<file path="src/rtl/axis_converter_pkg_prm.sv">
// Shared constants and FSM state types for the AXI-Lite to AXI-Stream bridge.
package axis_converter_pkg_prm;

  // AXI response codes
  localparam logic [1:0] RESP_OKAY   = 2'b00;
  localparam logic [1:0] RESP_SLVERR = 2'b10;
  localparam logic [1:0] RESP_DECERR = 2'b11;

  // Per-channel register offsets (channel c sits at c*0x10)
  localparam logic [3:0] REG_TX_DATA = 4'h0;
  localparam logic [3:0] REG_TX_LAST = 4'h4;
  localparam logic [3:0] REG_RX_DATA = 4'h8;
  localparam logic [3:0] REG_STATUS  = 4'hC;

  // Global interrupt registers (only decoded when the irq feature is built in)
  localparam logic [7:0] REG_IRQ_MASK = 8'hF0;
  localparam logic [7:0] REG_IRQ_STAT = 8'hF4;

  typedef enum logic {
    W_IDLE = 1'b0,
    W_RESP = 1'b1
  } w_state_t;

  typedef enum logic {
    R_IDLE = 1'b0,
    R_RESP = 1'b1
  } r_state_t;

  // Packs the STATUS register layout in one place.
  function automatic logic [31:0] status_word(input logic [7:0] tx_lvl,
                                              input logic [7:0] rx_lvl,
                                              input logic       rx_last,
                                              input logic       tx_full,
                                              input logic       rx_empty);
    return {13'd0, rx_empty, tx_full, rx_last, rx_lvl, tx_lvl};
  endfunction

endpackage

</file>
<file path="src/rtl/axil_if.sv">
// AXI4-Lite bundle with parametrised address/data widths.
interface axil_if #(
  parameter int AXI_ADDR_WIDTH = 8,
  parameter int AXI_DATA_WIDTH = 32
);
  logic [AXI_ADDR_WIDTH-1:0]   awaddr;
  logic                        awvalid;
  logic                        awready;
  logic [AXI_DATA_WIDTH-1:0]   wdata;
  logic [AXI_DATA_WIDTH/8-1:0] wstrb;
  logic                        wvalid;
  logic                        wready;
  logic [1:0]                  bresp;
  logic                        bvalid;
  logic                        bready;
  logic [AXI_ADDR_WIDTH-1:0]   araddr;
  logic                        arvalid;
  logic                        arready;
  logic [AXI_DATA_WIDTH-1:0]   rdata;
  logic [1:0]                  rresp;
  logic                        rvalid;
  logic                        rready;

  modport s_axil (
    input  awaddr, awvalid, wdata, wstrb, wvalid, bready, araddr, arvalid, rready,
    output awready, wready, bresp, bvalid, arready, rdata, rresp, rvalid
  );

  modport m_axil (
    output awaddr, awvalid, wdata, wstrb, wvalid, bready, araddr, arvalid, rready,
    input  awready, wready, bresp, bvalid, arready, rdata, rresp, rvalid
  );
endinterface

</file>
<file path="src/rtl/axis_fifo_sync.sv">
// Single-clock first-word-fall-through FIFO with occupancy level.
// push is ignored when full, pop is ignored when empty; both in one cycle keep level.
module axis_fifo_sync #(
  parameter int WIDTH = 33,
  parameter int DEPTH = 16
) (
  input  logic                     clk,
  input  logic                     rst,
  input  logic                     push,
  input  logic [WIDTH-1:0]         push_data,
  input  logic                     pop,
  output logic [WIDTH-1:0]         head,
  output logic                     full,
  output logic                     empty,
  output logic [$clog2(DEPTH):0]   level
);
  localparam int PW = $clog2(DEPTH);

  logic [WIDTH-1:0] mem [DEPTH];
  logic [PW-1:0]    wr_ptr;
  logic [PW-1:0]    rd_ptr;
  logic [PW:0]      cnt;
  logic             do_push;
  logic             do_pop;

  assign full    = (cnt == (PW+1)'(DEPTH));
  assign empty   = (cnt == '0);
  assign level   = cnt;
  assign head    = mem[rd_ptr];
  assign do_push = push & ~full;
  assign do_pop  = pop & ~empty;

  // Storage array; contents are don't-care while the slot is unoccupied.
  always_ff @(posedge clk) begin
    if (do_push) mem[wr_ptr] <= push_data;
  end

  // Pointers and occupancy count.
  always_ff @(posedge clk) begin
    if (rst) begin
      wr_ptr <= '0;
      rd_ptr <= '0;
      cnt    <= '0;
    end else begin
      if (do_push) wr_ptr <= wr_ptr + 1'b1;
      if (do_pop)  rd_ptr <= rd_ptr + 1'b1;
      case ({do_push, do_pop})
        2'b10:   cnt <= cnt + 1'b1;
        2'b01:   cnt <= cnt - 1'b1;
        default: cnt <= cnt;
      endcase
    end
  end
endmodule

</file>
<file path="src/rtl/axil_axis_bridge.sv">
// AXI4-Lite slave bridging register accesses to CH_NUM AXI-Stream TX/RX channel pairs.
// Optional feature macro: AXIL_BRIDGE_IRQ_EN adds IRQ_MASK/IRQ_STAT registers and the irq output.
// Handshake rule on every channel (AXI-Lite and stream): a beat transfers on a rising
// edge where valid and ready are both high; valid never waits on ready.
module axil_axis_bridge
  import axis_converter_pkg_prm::*;
#(
  parameter int AXI_DATA_WIDTH = 32,
  parameter int AXI_ADDR_WIDTH = 8,
  parameter int CH_NUM         = 2,
  parameter int FIFO_DEPTH     = 16
) (
  input  logic                               aclk,
  input  logic                               areset,
  axil_if.s_axil                             s_axil,
  output logic [CH_NUM*AXI_DATA_WIDTH-1:0]   m_axis_tdata,
  output logic [CH_NUM-1:0]                  m_axis_tlast,
  output logic [CH_NUM-1:0]                  m_axis_tvalid,
  input  logic [CH_NUM-1:0]                  m_axis_tready,
  input  logic [CH_NUM*AXI_DATA_WIDTH-1:0]   s_axis_tdata,
  input  logic [CH_NUM-1:0]                  s_axis_tlast,
  input  logic [CH_NUM-1:0]                  s_axis_tvalid,
  output logic [CH_NUM-1:0]                  s_axis_tready,
`ifdef AXIL_BRIDGE_IRQ_EN
  output logic                               irq,
`endif
  output w_state_t                           dbg_wstate,
  output r_state_t                           dbg_rstate
);
  localparam int DW   = AXI_DATA_WIDTH;
  localparam int AW   = AXI_ADDR_WIDTH;
  localparam int SW   = DW / 8;
  localparam int LW   = $clog2(FIFO_DEPTH) + 1;
  localparam int CH_W = (CH_NUM > 1) ? $clog2(CH_NUM) : 1;

  // ---------------- channel FIFOs ----------------
  logic [CH_NUM-1:0] tx_push, tx_pop, tx_full, tx_empty;
  logic [CH_NUM-1:0] rx_push, rx_pop, rx_full, rx_empty;
  logic [DW:0]       tx_head  [CH_NUM];
  logic [DW:0]       rx_head  [CH_NUM];
  logic [LW-1:0]     tx_level [CH_NUM];
  logic [LW-1:0]     rx_level [CH_NUM];
  logic [DW:0]       tx_wdata;

  for (genvar c = 0; c < CH_NUM; c++) begin : g_ch
    axis_fifo_sync #(.WIDTH(DW+1), .DEPTH(FIFO_DEPTH)) u_tx_fifo (
      .clk(aclk), .rst(areset), .push(tx_push[c]), .push_data(tx_wdata),
      .pop(tx_pop[c]), .head(tx_head[c]), .full(tx_full[c]),
      .empty(tx_empty[c]), .level(tx_level[c])
    );
    axis_fifo_sync #(.WIDTH(DW+1), .DEPTH(FIFO_DEPTH)) u_rx_fifo (
      .clk(aclk), .rst(areset), .push(rx_push[c]),
      .push_data({s_axis_tlast[c], s_axis_tdata[c*DW +: DW]}),
      .pop(rx_pop[c]), .head(rx_head[c]), .full(rx_full[c]),
      .empty(rx_empty[c]), .level(rx_level[c])
    );
    assign m_axis_tvalid[c]          = ~tx_empty[c] & ~areset;
    assign m_axis_tdata[c*DW +: DW]  = tx_head[c][DW-1:0];
    assign m_axis_tlast[c]           = tx_head[c][DW];
    assign tx_pop[c]                 = m_axis_tvalid[c] & m_axis_tready[c];
    assign s_axis_tready[c]          = ~rx_full[c] & ~areset;
    assign rx_push[c]                = s_axis_tvalid[c] & s_axis_tready[c];
  end

`ifdef AXIL_BRIDGE_IRQ_EN
  logic [CH_NUM-1:0] irq_mask;
  logic              irq_q;
  logic              w_mask_we;
`endif

  // ---------------- write channel ----------------
  w_state_t        wstate, wstate_nx;
  logic            aw_held, w_held;
  logic [AW-1:0]   awaddr_q;
  logic [DW-1:0]   wdata_q;
  logic [SW-1:0]   wstrb_q;
  logic            awready_c, wready_c, bvalid_c;
  logic            aw_hs, w_hs, w_fire;
  logic [AW-1:0]   w_addr;
  logic [DW-1:0]   w_data;
  logic [SW-1:0]   w_strb;
  logic [1:0]      w_resp, bresp_q;
  logic            w_push_en, w_push_last;
  logic [CH_W-1:0] w_ch;

  // Address and data are merged from the held copy or the live bus, whichever arrives.
  assign aw_hs    = s_axil.awvalid & awready_c;
  assign w_hs     = s_axil.wvalid & wready_c;
  assign w_addr   = aw_held ? awaddr_q : s_axil.awaddr;
  assign w_data   = w_held ? wdata_q : s_axil.wdata;
  assign w_strb   = w_held ? wstrb_q : s_axil.wstrb;
  assign w_fire   = (wstate == W_IDLE) & (aw_held | aw_hs) & (w_held | w_hs);
  assign tx_wdata = {w_push_last, w_data};

  // Write decode: response code and whether a TX push is allowed.
  always_comb begin
    w_resp      = RESP_DECERR;
    w_push_en   = 1'b0;
    w_push_last = 1'b0;
    w_ch        = w_addr[4 +: CH_W];
`ifdef AXIL_BRIDGE_IRQ_EN
    w_mask_we   = 1'b0;
`endif
    if (int'(w_addr[AW-1:4]) < CH_NUM) begin
      case ({w_addr[3:2], 2'b00})
        REG_TX_DATA, REG_TX_LAST: begin
          if ((&w_strb) && !tx_full[w_ch]) begin
            w_resp      = RESP_OKAY;
            w_push_en   = 1'b1;
            w_push_last = (w_addr[3:2] == REG_TX_LAST[3:2]);
          end else begin
            w_resp = RESP_SLVERR;
          end
        end
        default: w_resp = RESP_SLVERR;
      endcase
    end
`ifdef AXIL_BRIDGE_IRQ_EN
    else if ({w_addr[AW-1:2], 2'b00} == AW'(REG_IRQ_MASK)) begin
      w_resp    = RESP_OKAY;
      w_mask_we = 1'b1;
    end else if ({w_addr[AW-1:2], 2'b00} == AW'(REG_IRQ_STAT)) begin
      w_resp = RESP_SLVERR;
    end
`endif
  end

  // Write FSM state register.
  always_ff @(posedge aclk) begin
    if (areset) wstate <= W_IDLE;
    else        wstate <= wstate_nx;
  end

  // Write FSM next state.
  always_comb begin
    wstate_nx = wstate;
    case (wstate)
      W_IDLE:  if (w_fire) wstate_nx = W_RESP;
      W_RESP:  if (s_axil.bready) wstate_nx = W_IDLE;
      default: wstate_nx = W_IDLE;
    endcase
  end

  // Write FSM outputs: independent AW/W readies, B valid and the TX push strobe.
  always_comb begin
    awready_c = ~areset & (wstate == W_IDLE) & ~aw_held;
    wready_c  = ~areset & (wstate == W_IDLE) & ~w_held;
    bvalid_c  = (wstate == W_RESP);
    for (int c = 0; c < CH_NUM; c++) begin
      tx_push[c] = w_fire & w_push_en & (w_ch == CH_W'(c));
    end
  end

  // Write datapath: hold AW/W until both are present, register the response.
  always_ff @(posedge aclk) begin
    if (areset) begin
      aw_held  <= 1'b0;
      w_held   <= 1'b0;
      awaddr_q <= '0;
      wdata_q  <= '0;
      wstrb_q  <= '0;
      bresp_q  <= RESP_OKAY;
    end else if (w_fire) begin
      aw_held  <= 1'b0;
      w_held   <= 1'b0;
      bresp_q  <= w_resp;
    end else begin
      if (aw_hs) begin
        aw_held  <= 1'b1;
        awaddr_q <= s_axil.awaddr;
      end
      if (w_hs) begin
        w_held  <= 1'b1;
        wdata_q <= s_axil.wdata;
        wstrb_q <= s_axil.wstrb;
      end
    end
  end

  assign s_axil.awready = awready_c;
  assign s_axil.wready  = wready_c;
  assign s_axil.bvalid  = bvalid_c;
  assign s_axil.bresp   = bresp_q;
  assign dbg_wstate     = wstate;

  // ---------------- read channel ----------------
  r_state_t        rstate, rstate_nx;
  logic            arready_c, rvalid_c, r_fire;
  logic [1:0]      r_resp, rresp_q;
  logic [DW-1:0]   r_data, rdata_q;
  logic            r_pop_en;
  logic [CH_W-1:0] r_ch;

  assign r_fire = s_axil.arvalid & arready_c;

  // Read decode on the live address; STATUS samples levels in the accept cycle.
  always_comb begin
    r_resp   = RESP_DECERR;
    r_data   = '0;
    r_pop_en = 1'b0;
    r_ch     = s_axil.araddr[4 +: CH_W];
    if (int'(s_axil.araddr[AW-1:4]) < CH_NUM) begin
      case ({s_axil.araddr[3:2], 2'b00})
        REG_RX_DATA: begin
          if (!rx_empty[r_ch]) begin
            r_resp   = RESP_OKAY;
            r_data   = rx_head[r_ch][DW-1:0];
            r_pop_en = 1'b1;
          end else begin
            r_resp = RESP_SLVERR;
          end
        end
        REG_STATUS: begin
          r_resp = RESP_OKAY;
          r_data = DW'(status_word(8'(tx_level[r_ch]), 8'(rx_level[r_ch]),
                                   rx_head[r_ch][DW] & ~rx_empty[r_ch],
                                   tx_full[r_ch], rx_empty[r_ch]));
        end
        default: r_resp = RESP_SLVERR;
      endcase
    end
`ifdef AXIL_BRIDGE_IRQ_EN
    else if ({s_axil.araddr[AW-1:2], 2'b00} == AW'(REG_IRQ_MASK)) begin
      r_resp = RESP_OKAY;
      r_data = DW'(irq_mask);
    end else if ({s_axil.araddr[AW-1:2], 2'b00} == AW'(REG_IRQ_STAT)) begin
      r_resp = RESP_OKAY;
      r_data = DW'(~rx_empty);
    end
`endif
  end

  // Read FSM state register.
  always_ff @(posedge aclk) begin
    if (areset) rstate <= R_IDLE;
    else        rstate <= rstate_nx;
  end

  // Read FSM next state.
  always_comb begin
    rstate_nx = rstate;
    case (rstate)
      R_IDLE:  if (r_fire) rstate_nx = R_RESP;
      R_RESP:  if (s_axil.rready) rstate_nx = R_IDLE;
      default: rstate_nx = R_IDLE;
    endcase
  end

  // Read FSM outputs: AR ready, R valid and the RX pop strobe.
  always_comb begin
    arready_c = ~areset & (rstate == R_IDLE);
    rvalid_c  = (rstate == R_RESP);
    for (int c = 0; c < CH_NUM; c++) begin
      rx_pop[c] = r_fire & r_pop_en & (r_ch == CH_W'(c));
    end
  end

  // Read datapath: capture data/response at AR accept.
  always_ff @(posedge aclk) begin
    if (areset) begin
      rdata_q <= '0;
      rresp_q <= RESP_OKAY;
    end else if (r_fire) begin
      rdata_q <= r_data;
      rresp_q <= r_resp;
    end
  end

  assign s_axil.arready = arready_c;
  assign s_axil.rvalid  = rvalid_c;
  assign s_axil.rdata   = rdata_q;
  assign s_axil.rresp   = rresp_q;
  assign dbg_rstate     = rstate;

`ifdef AXIL_BRIDGE_IRQ_EN
  // Interrupt mask register and registered irq: any enabled channel with RX data pending.
  always_ff @(posedge aclk) begin
    if (areset) begin
      irq_mask <= '0;
      irq_q    <= 1'b0;
    end else begin
      if (w_fire && w_mask_we) irq_mask <= w_data[CH_NUM-1:0];
      irq_q <= |(irq_mask & ~rx_empty);
    end
  end
  assign irq = irq_q;
`endif

  // Byte-offset bits are ignored by design.
  logic unused_addr_bits;
  assign unused_addr_bits = ^{w_addr[1:0], s_axil.araddr[1:0]};
endmodule

</file>
<file path="src/flat_wrapper.sv">
// flat-port wrapper written by rule: the top's interface ports become plain ports
module axil_axis_bridge_flat import axis_converter_pkg_prm::*;
#(
  parameter int AXI_DATA_WIDTH = 32,
  parameter int AXI_ADDR_WIDTH = 8,
  parameter int CH_NUM         = 2,
  parameter int FIFO_DEPTH     = 16
)
  (aclk, areset, m_axis_tdata, m_axis_tlast, m_axis_tvalid, m_axis_tready, s_axis_tdata, s_axis_tlast, s_axis_tvalid, s_axis_tready, dbg_wstate, dbg_rstate, s_axil_awaddr, s_axil_awvalid, s_axil_wdata, s_axil_wstrb, s_axil_wvalid, s_axil_bready, s_axil_araddr, s_axil_arvalid, s_axil_rready, s_axil_awready, s_axil_wready, s_axil_bresp, s_axil_bvalid, s_axil_arready, s_axil_rdata, s_axil_rresp, s_axil_rvalid);
  axil_if #(.AXI_ADDR_WIDTH(AXI_ADDR_WIDTH), .AXI_DATA_WIDTH(AXI_DATA_WIDTH)) s_axil_i ();
  input  logic aclk;
  input  logic areset;
  output logic [CH_NUM*AXI_DATA_WIDTH-1:0] m_axis_tdata;
  output logic [CH_NUM-1:0] m_axis_tlast;
  output logic [CH_NUM-1:0] m_axis_tvalid;
  input  logic [CH_NUM-1:0] m_axis_tready;
  input  logic [CH_NUM*AXI_DATA_WIDTH-1:0] s_axis_tdata;
  input  logic [CH_NUM-1:0] s_axis_tlast;
  input  logic [CH_NUM-1:0] s_axis_tvalid;
  output logic [CH_NUM-1:0] s_axis_tready;
  output w_state_t dbg_wstate;
  output r_state_t dbg_rstate;
  input wire logic [$bits(s_axil_i.awaddr)-1:0] s_axil_awaddr;
  input wire logic [$bits(s_axil_i.awvalid)-1:0] s_axil_awvalid;
  input wire logic [$bits(s_axil_i.wdata)-1:0] s_axil_wdata;
  input wire logic [$bits(s_axil_i.wstrb)-1:0] s_axil_wstrb;
  input wire logic [$bits(s_axil_i.wvalid)-1:0] s_axil_wvalid;
  input wire logic [$bits(s_axil_i.bready)-1:0] s_axil_bready;
  input wire logic [$bits(s_axil_i.araddr)-1:0] s_axil_araddr;
  input wire logic [$bits(s_axil_i.arvalid)-1:0] s_axil_arvalid;
  input wire logic [$bits(s_axil_i.rready)-1:0] s_axil_rready;
  output wire logic [$bits(s_axil_i.awready)-1:0] s_axil_awready;
  output wire logic [$bits(s_axil_i.wready)-1:0] s_axil_wready;
  output wire logic [$bits(s_axil_i.bresp)-1:0] s_axil_bresp;
  output wire logic [$bits(s_axil_i.bvalid)-1:0] s_axil_bvalid;
  output wire logic [$bits(s_axil_i.arready)-1:0] s_axil_arready;
  output wire logic [$bits(s_axil_i.rdata)-1:0] s_axil_rdata;
  output wire logic [$bits(s_axil_i.rresp)-1:0] s_axil_rresp;
  output wire logic [$bits(s_axil_i.rvalid)-1:0] s_axil_rvalid;
  assign s_axil_i.awaddr = s_axil_awaddr;
  assign s_axil_i.awvalid = s_axil_awvalid;
  assign s_axil_i.wdata = s_axil_wdata;
  assign s_axil_i.wstrb = s_axil_wstrb;
  assign s_axil_i.wvalid = s_axil_wvalid;
  assign s_axil_i.bready = s_axil_bready;
  assign s_axil_i.araddr = s_axil_araddr;
  assign s_axil_i.arvalid = s_axil_arvalid;
  assign s_axil_i.rready = s_axil_rready;
  assign s_axil_awready = s_axil_i.awready;
  assign s_axil_wready = s_axil_i.wready;
  assign s_axil_bresp = s_axil_i.bresp;
  assign s_axil_bvalid = s_axil_i.bvalid;
  assign s_axil_arready = s_axil_i.arready;
  assign s_axil_rdata = s_axil_i.rdata;
  assign s_axil_rresp = s_axil_i.rresp;
  assign s_axil_rvalid = s_axil_i.rvalid;
  axil_axis_bridge #(.AXI_DATA_WIDTH(AXI_DATA_WIDTH), .AXI_ADDR_WIDTH(AXI_ADDR_WIDTH), .CH_NUM(CH_NUM), .FIFO_DEPTH(FIFO_DEPTH)) u_core (.aclk(aclk), .areset(areset), .s_axil(s_axil_i), .m_axis_tdata(m_axis_tdata), .m_axis_tlast(m_axis_tlast), .m_axis_tvalid(m_axis_tvalid), .m_axis_tready(m_axis_tready), .s_axis_tdata(s_axis_tdata), .s_axis_tlast(s_axis_tlast), .s_axis_tvalid(s_axis_tvalid), .s_axis_tready(s_axis_tready), .dbg_wstate(dbg_wstate), .dbg_rstate(dbg_rstate));
endmodule
</file>
<file path="config.mk">
export PLATFORM = ihp-sg13g2
export DESIGN_NAME = axil_axis_bridge_flat
export DESIGN_NICKNAME = d
export VERILOG_FILES = /design/src/rtl/axis_converter_pkg_prm.sv /design/src/rtl/axil_if.sv /design/src/rtl/axis_fifo_sync.sv /design/src/rtl/axil_axis_bridge.sv /design/src/flat_wrapper.sv
export SDC_FILE = /design/constraint.sdc
export NUM_CORES = 2
export LEC_CHECK = 0
export BUFFER_PORTS_ARGS = -buffer_cell sg13g2_buf_1
export CAP_MARGIN = 10
export CORE_AREA = 18 18 834 837
export CTS_CLUSTER_DIAMETER = 80
export DETAILED_ROUTE_END_ITERATION = 10
export DIE_AREA = 0 0 852 855
export SLEW_MARGIN = 5
export SYNTH_ARGS = -nofsm -noshare
export SYNTH_HDL_FRONTEND = slang
export SYNTH_HIERARCHICAL = 1
export SYNTH_SLANG_ARGS = --single-unit
</file>
<file path="constraint.sdc">
create_clock -name aclk -period 3.35 [get_ports aclk]
set_clock_uncertainty 0.1 [all_clocks]
set_input_delay 0.67 -clock aclk [delete_from_list [all_inputs] [get_ports aclk]]
set_output_delay 0.67 -clock aclk [all_outputs]
set_load 0.02 [all_outputs]
</file>
[Word-level counts from Yosys, hierarchy flattened]
Memories as Yosys holds them, arrays and structs flattened. A register that Yosys moved wholly into a read port is not among the register bits.
Cells that the tools add are included.
Storage, ports and cells
  output and inout port bits: 113
  memories kept: 4
  register bits after elaboration: 136
  bits in writable memories: 2112
  logic and storage cells: 192
  bits of input ports: 129
Cells by class
  order comparisons: 5
  reduce and logical (&&, ||, !) cells: 16
  muxes and demuxes: 62
  $add $sub $neg: 16
  equality and inequality tests: 15
  bitwise gates (word level): 52
Memories
  u_core.g_ch[0].u_rx_fifo.mem: depth 16, bits a word 33, rd ports 1, clocked after Yosys merged registers in 1, write ports 1, RTL line axis_fifo_sync.sv:19  | logic [WIDTH-1:0] mem [DEPTH];
  u_core.g_ch[0].u_tx_fifo.mem: depth 16, bits a word 33, rd ports 1, clocked after Yosys merged registers in 1, write ports 1, RTL line axis_fifo_sync.sv:19
  u_core.g_ch[1].u_rx_fifo.mem: depth 16, bits a word 33, rd ports 1, clocked after Yosys merged registers in 1, write ports 1, RTL line axis_fifo_sync.sv:19
  u_core.g_ch[1].u_tx_fifo.mem: depth 16, bits a word 33, rd ports 1, clocked after Yosys merged registers in 1, write ports 1, RTL line axis_fifo_sync.sv:19
Operator list (count)
  $mux W33: 3
  $mux W32: 3
  $pmux W32 S2: 1
  $pmux W5 S2: 4
  $mux W4: 9
  $add A4 B1 Y4 const B: 8
  $and A1 B1 Y1: 32
  $mux W5: 6
  $mux W1: 27
  $add A5 B1 Y5 const B: 4
  $eq A5 B5 Y1 const B: 4
  $logic_not A5 Y1: 4
  $sub A5 B1 Y5 const B: 4
  $not A1 Y1: 17
  $eq A2 B2 Y1 const B: 6
  $eq A2 B1 Y1 const B: 5
  $mux W2: 5
  $lt A4 B2 Y1 const B: 2
  $mux W8: 1
  $reduce_bool A2 Y1: 4
  $lt A1 B2 Y1 const B: 2
  $pmux W1 S2: 2
  $pmux W2 S2: 1
  $reduce_and A2 Y1: 2
  other kinds (8): 10

[Logic depth before layout (Yosys ltp)]
  depth in word-level cells: 13
  gate-level depth with buffers: 16
  depth with buffers taken out: 11

[Cells and area by module]
Netlist, hierarchy kept.
By module, submodules not included
  axis_fifo_sync at u_core.g_ch[0].u_rx_fifo: area an instance 47696.2 sq um, seq. area each 26698.9 sq um, times used 1, cells an instance 1603
  axis_fifo_sync at u_core.g_ch[0].u_tx_fifo: area an instance 47669.0 sq um, seq. area each 26698.9 sq um, times used 1, cells an instance 1603
  axis_fifo_sync at u_core.g_ch[1].u_tx_fifo: area an instance 47561.9 sq um, seq. area each 26698.9 sq um, times used 1, cells an instance 1609
  axis_fifo_sync at u_core.g_ch[1].u_rx_fifo: area an instance 46979.6 sq um, seq. area each 26698.9 sq um, times used 1, cells an instance 1605
  axil_axis_bridge: area an instance 9169.7 sq um, seq. area each 4017.1 sq um, times used 1, cells an instance 519

[Worst setup path after synthesis]
Ideal clock, no wire load.
  kind: input -> register
  start point: input port areset
  end point: memory u_core.g_ch[1].u_tx_fifo.mem[12][12]
  stages: 12
  required time: 3128 ps
  slack: 1062 ps
  arrival time: 2066 ps
  buffers on the path: 6
  setup time: 122 ps
  cells stage by stage: buf_4 -> nand2b_1 -> a221oi_1 -> buf_2 -> and3_1 -> buf_4 -> o21ai_1 -> buf_8 -> nor4_1 -> buf_8 -> buf_16 -> mux2_1
On the way
  word-level cells in the longest chain between the ends: 12
  elaborated cells on any way between the ends: 15
  classes of those cells: mux: 2; bitwise: 13
RTL lines
  start, declared: RTL line flat_wrapper.sv:12  | input logic areset;
  $not A1 Y1 *: RTL line axil_axis_bridge.sv:146, axil_axis_bridge.sv:147
  $and A1 B1 Y1 *: RTL line axil_axis_bridge.sv:146, axil_axis_bridge.sv:147
  $and A1 B1 Y1: RTL line axil_axis_bridge.sv:146  | awready_c = ~areset & (wstate == W_IDLE) & ~aw_held;
  $and A1 B1 Y1: RTL line axil_axis_bridge.sv:87  | assign aw_hs = s_axil.awvalid & awready_c;
  $or A1 B1 Y1: RTL line axil_axis_bridge.sv:92  | assign w_fire = (wstate == W_IDLE) & (aw_held | aw_hs) & (w_held | w_hs);
  $and A1 B1 Y1: RTL line axil_axis_bridge.sv:92
  $and A1 B1 Y1 *: RTL line axil_axis_bridge.sv:92
  $and A1 B1 Y1 * (2 in series): RTL line axil_axis_bridge.sv:150  | tx_push[c] = w_fire & w_push_en & (w_ch == CH_W'(c));
  net u_core.tx_push[1]: RTL line axil_axis_bridge.sv:37  | logic [CH_NUM-1:0] tx_push, tx_pop, tx_full, tx_empty;
  $and A1 B1 Y1 *: RTL line axis_fifo_sync.sv:30  | assign do_push = push & ~full;
  $mux W1 *: RTL line axis_fifo_sync.sv:35  | if (do_push) mem[wr_ptr] <= push_data;
  $mux W1 (not written as such) *: RTL line axis_fifo_sync.sv:35
  end, declared: RTL line axis_fifo_sync.sv:19
The timed path passes the listed nets; every way through them passes the cells marked *.

==> metrics <==
ANT nets after route 0; Die W 852 um; via count 59500; Setup TNS 0 ns; GR Overflow Total 0; 1st-iter DRT viols 2346; Place WS -0.0672 ns; sequential share of power 57.3%; cell area after layout 227000 um2; cell-internal power 56100 uW; status complete, no violations; Psw 10200 uW; layout cell share with drive strength beyond 1 8.03%; root buffer cell buf_16; gp weighted congestion 0.484; DRC 0; largest net degree at the start of global routing 9; crit start category flip-flop; power per standard cell area 292 nW/um2; Reg-to-Reg Start u_core/aw_held; Placed Area 208000 um2; Arrival @ worst endpoint 2.21 ns; YS warnings 8; Clock transition at path regs 0.03 ns; TritonCTS Buffers 364; area grow syn2layout 13.9%; CP Class reg -> out; # port buffers 237; Yosys cell types 44; die height 855 um; post-route clock period utilization 89.1%; Total GRT Usage 6.45%; Final setup viols 0; RSZ-0062 raised after global routing no; H-tree levels 6; Initial Util 29.9%; static leakage 29.0 uW; Worst setup EP type output port; I/O pin cnt 242; area of the multi-input gates 70800 um2; area occupied by registers 111000 um2; vias in the first global route 66400; Setup WS post-layout 0.366 ns; Post-CTS Setup Bufs 0; Clock Path Buffers 4; Peak supply drop 0.00856 V; post-DR wirelength/cell 37.5 um; post-synth top area cell dfrbpq_1; CP most frequent cell buf_1; Switching Share 15.4%; die area 728000 um2; Mapped Area 199000 um2; nets@finish 10100; area share of the largest cell type after synthesis 55.7%; hold violation count in the final report 0; fin. max-slew vios 0; Metal3 Wirelength 176000 um; syn_area_per_cell 28.7 um2; post-layout util 34.1%; Least-Margin Pin Slew 0.836 ns; Clk pwr share 39.3%; Fillers 40500; CP Data Required Time 2.58 ns; CP max FO 8; Routed Wire Length 376000 um; num rows 216; synth top area cells dfrbpq_1, mux2_1, mux4_1, buf_16, buf_8; Tap Count 0; Gate power share 3.5%; Worst Hold Class reg -> reg; Synth Flop Type dfrbpq_1; Syn Inst Count 6939; slowest library cell on the worst path dfrbpq_1; Peak Freq 335 MHz; drt pass-1 iters 4; Tot Pwr 66300 uW; CP cell instances buf_2 -> buf_1 -> buf_1 -> mux4_1 -> a22oi_1 -> nand2_1 -> buf_1; Metal4 WL 3120 um; Max stage delay on crit path 0.42 ns; drt via density 5.92; Clock Sinks 2262; Max Cap Viol 0; max-fanout violation count 0; CTS tree built; WL Metal2 196000 um; relative slew slack 66.7%; Detail Placement HPWL 282000 um; first-pass GRT wire length 544000 um; minimum clock period after layout 2.98 ns; post-synthesis register bit count 2262; hold_sp u_core/wdata_q[3]; core area 666000 um2; Seq/Total Area, Yosys 55.7%; initial antenna violation count 44; Worst-Skew Late Latency 0.44 ns
==> routing by layer <==
metal   global-route usage [%]  vias up  part of all wire (%)
Metal2                    15.0    27300                    52
Metal3                    11.1      440                    47
Metal5                  0.0178        -                  0.13
Metal4                       0       32                  0.83
Metal1                       -    31700                     -
==> path summary, 6_finish.rpt <==
path / endpoint / slack (ns) / cells past startpoint
worst max-delay path: m_axis_tdata[2] / 0.37 / 7
worst min-delay path: u_core/wdata_q[3] / 0.20 / 2
worst min register to register: u_core/wdata_q[3] / 0.20 / 2
worst max register to register: u_core/g_ch[0].u_tx_fifo/mem[13][31] / 0.60 / 10
==> Yosys cell counts, types with 34 or more instances <==
| cell type | number |
|---|---|
| nor2b_1 | 34 |
| nand2_1 | 214 |
| nor2_1 | 58 |
| a21oi_1 | 89 |
| o21ai_1 | 39 |
| buf_2 | 93 |
| a21oi_2 | 36 |
| dlygate4sd2_1 | 47 |
| mux2_1 | 2196 |
| buf_8 | 165 |
| a22oi_1 | 276 |
| dfrbpq_1 | 2262 |
| buf_16 | 187 |
| nand2_2 | 62 |
| buf_1 | 218 |
| mux4_1 | 528 |
| inv_1 | 36 |
| buf_4 | 118 |
| nand3_1 | 62 |
==> layout by cell type, fill, tap and decap left out, types with 9 or more instances in the layout <==
master and n:
a21o_1 9, or3_1 13, buf_16 400, nand3_1 62, buf_2 177, tiehi 2262, xnor2_1 13, o21ai_1 39
nor4_2 10, inv_1 43, nor3_2 10, nor3_1 11, nand2_2 62, buf_4 47, mux2_1 2196, a22oi_1 276
a21oi_2 36, dfrbpq_1 2261, nand2_1 214, nor2b_1 34, buf_1 1012, mux4_1 528, nor2_1 58, nor2_2 9
and2_1 20, and3_1 10, mux2_2 11, a21oi_1 89, nand2b_1 21, buf_8 26, nand4_1 27
==> final cells by class <==
cell class,count,area share (%)
Tie cell,2262,7.24
Clock inverter,11,0.0344
Multi-Input combinational cell,3806,31.2
Timing Repair Buffer,1260,4.50
Clock buffer,402,8.02
Antenna cell,2,0.00480
Inverter,38,0.0928
Sequential cell,2262,48.9
==> critical path: cells and delay by family (launching register included) <==
kind | cells | cell delay, ns
flip-flops | 1 | 0.42
buffers and inverters | 4 | 0.88
AO/OA/AOI/OAI | 1 | 0.09
multiplexers | 1 | 0.28
AND/OR/NAND/NOR | 1 | 0.10
==> sequential cells by signal, summed over array words and instances, names as in the netlist, named ones only <==
signal / count
u_core/wstrb_q: 4
u_core/dbg_wstate: 1
u_core/aw_held: 1
u_core/awaddr_q: 6
u_core/dbg_rstate: 1
u_core/g_ch.u_tx_fifo/mem: 1056
u_core/g_ch.u_tx_fifo/level: 10
u_core/g_ch.u_tx_fifo/wr_ptr: 8
u_core/s_axil.rresp: 2
u_core/g_ch.u_rx_fifo/rd_ptr: 8
u_core/g_ch.u_tx_fifo/rd_ptr: 8
u_core/s_axil.bresp: 2
u_core/g_ch.u_rx_fifo/level: 10
u_core/wdata_q: 32
u_core/g_ch.u_rx_fifo/wr_ptr: 8
u_core/s_axil.rdata: 32
u_core/g_ch.u_rx_fifo/mem: 1056
u_core/w_held: 1
==> through the flow <==
step | hold slack [ns] | cells
floorplan | 0.178 | 9196
finish | 0.199 | 10000
global route | 0.135 | 10000
CTS | 0.109 | 10000
global placement | 0.186 | 9628
detailed placement | 0.189 | 9628
==> logic make-up (layout without fill, tap and decap cells) <==
group,after synthesis,count (layout),synth area share (%)
AND/OR/NAND/NOR,599,599,2.77
other,5,2264,0.0182
flip-flops,2262,2262,55.7
buffers and inverters,866,1711,8.74
XOR/XNOR,16,16,0.117
multiplexers,2735,2735,30.2
AO/OA/AOI/OAI,456,456,2.46
==> power groups by stage <==
stage / registers [uW] / logic, uW / clock network [uW]
final: 38000 / 2310 / 26000
after CTS: 38000 / 2310 / 26200
after floorplan: 38100 / 1860 / 0
after global placement: 38200 / 2280 / 0
after global routing: 38000 / 2570 / 27200
after detailed placement: 38300 / 2290 / 0
==> repair_timing <==
action,in CTS,in global routing
endpoints found under the setup margin,0,4
endpoints found under the hold margin,0,0
hold buffers,0,0
gates resized for setup,0,1
Note: power is estimated with default switching activity, not from simulation.
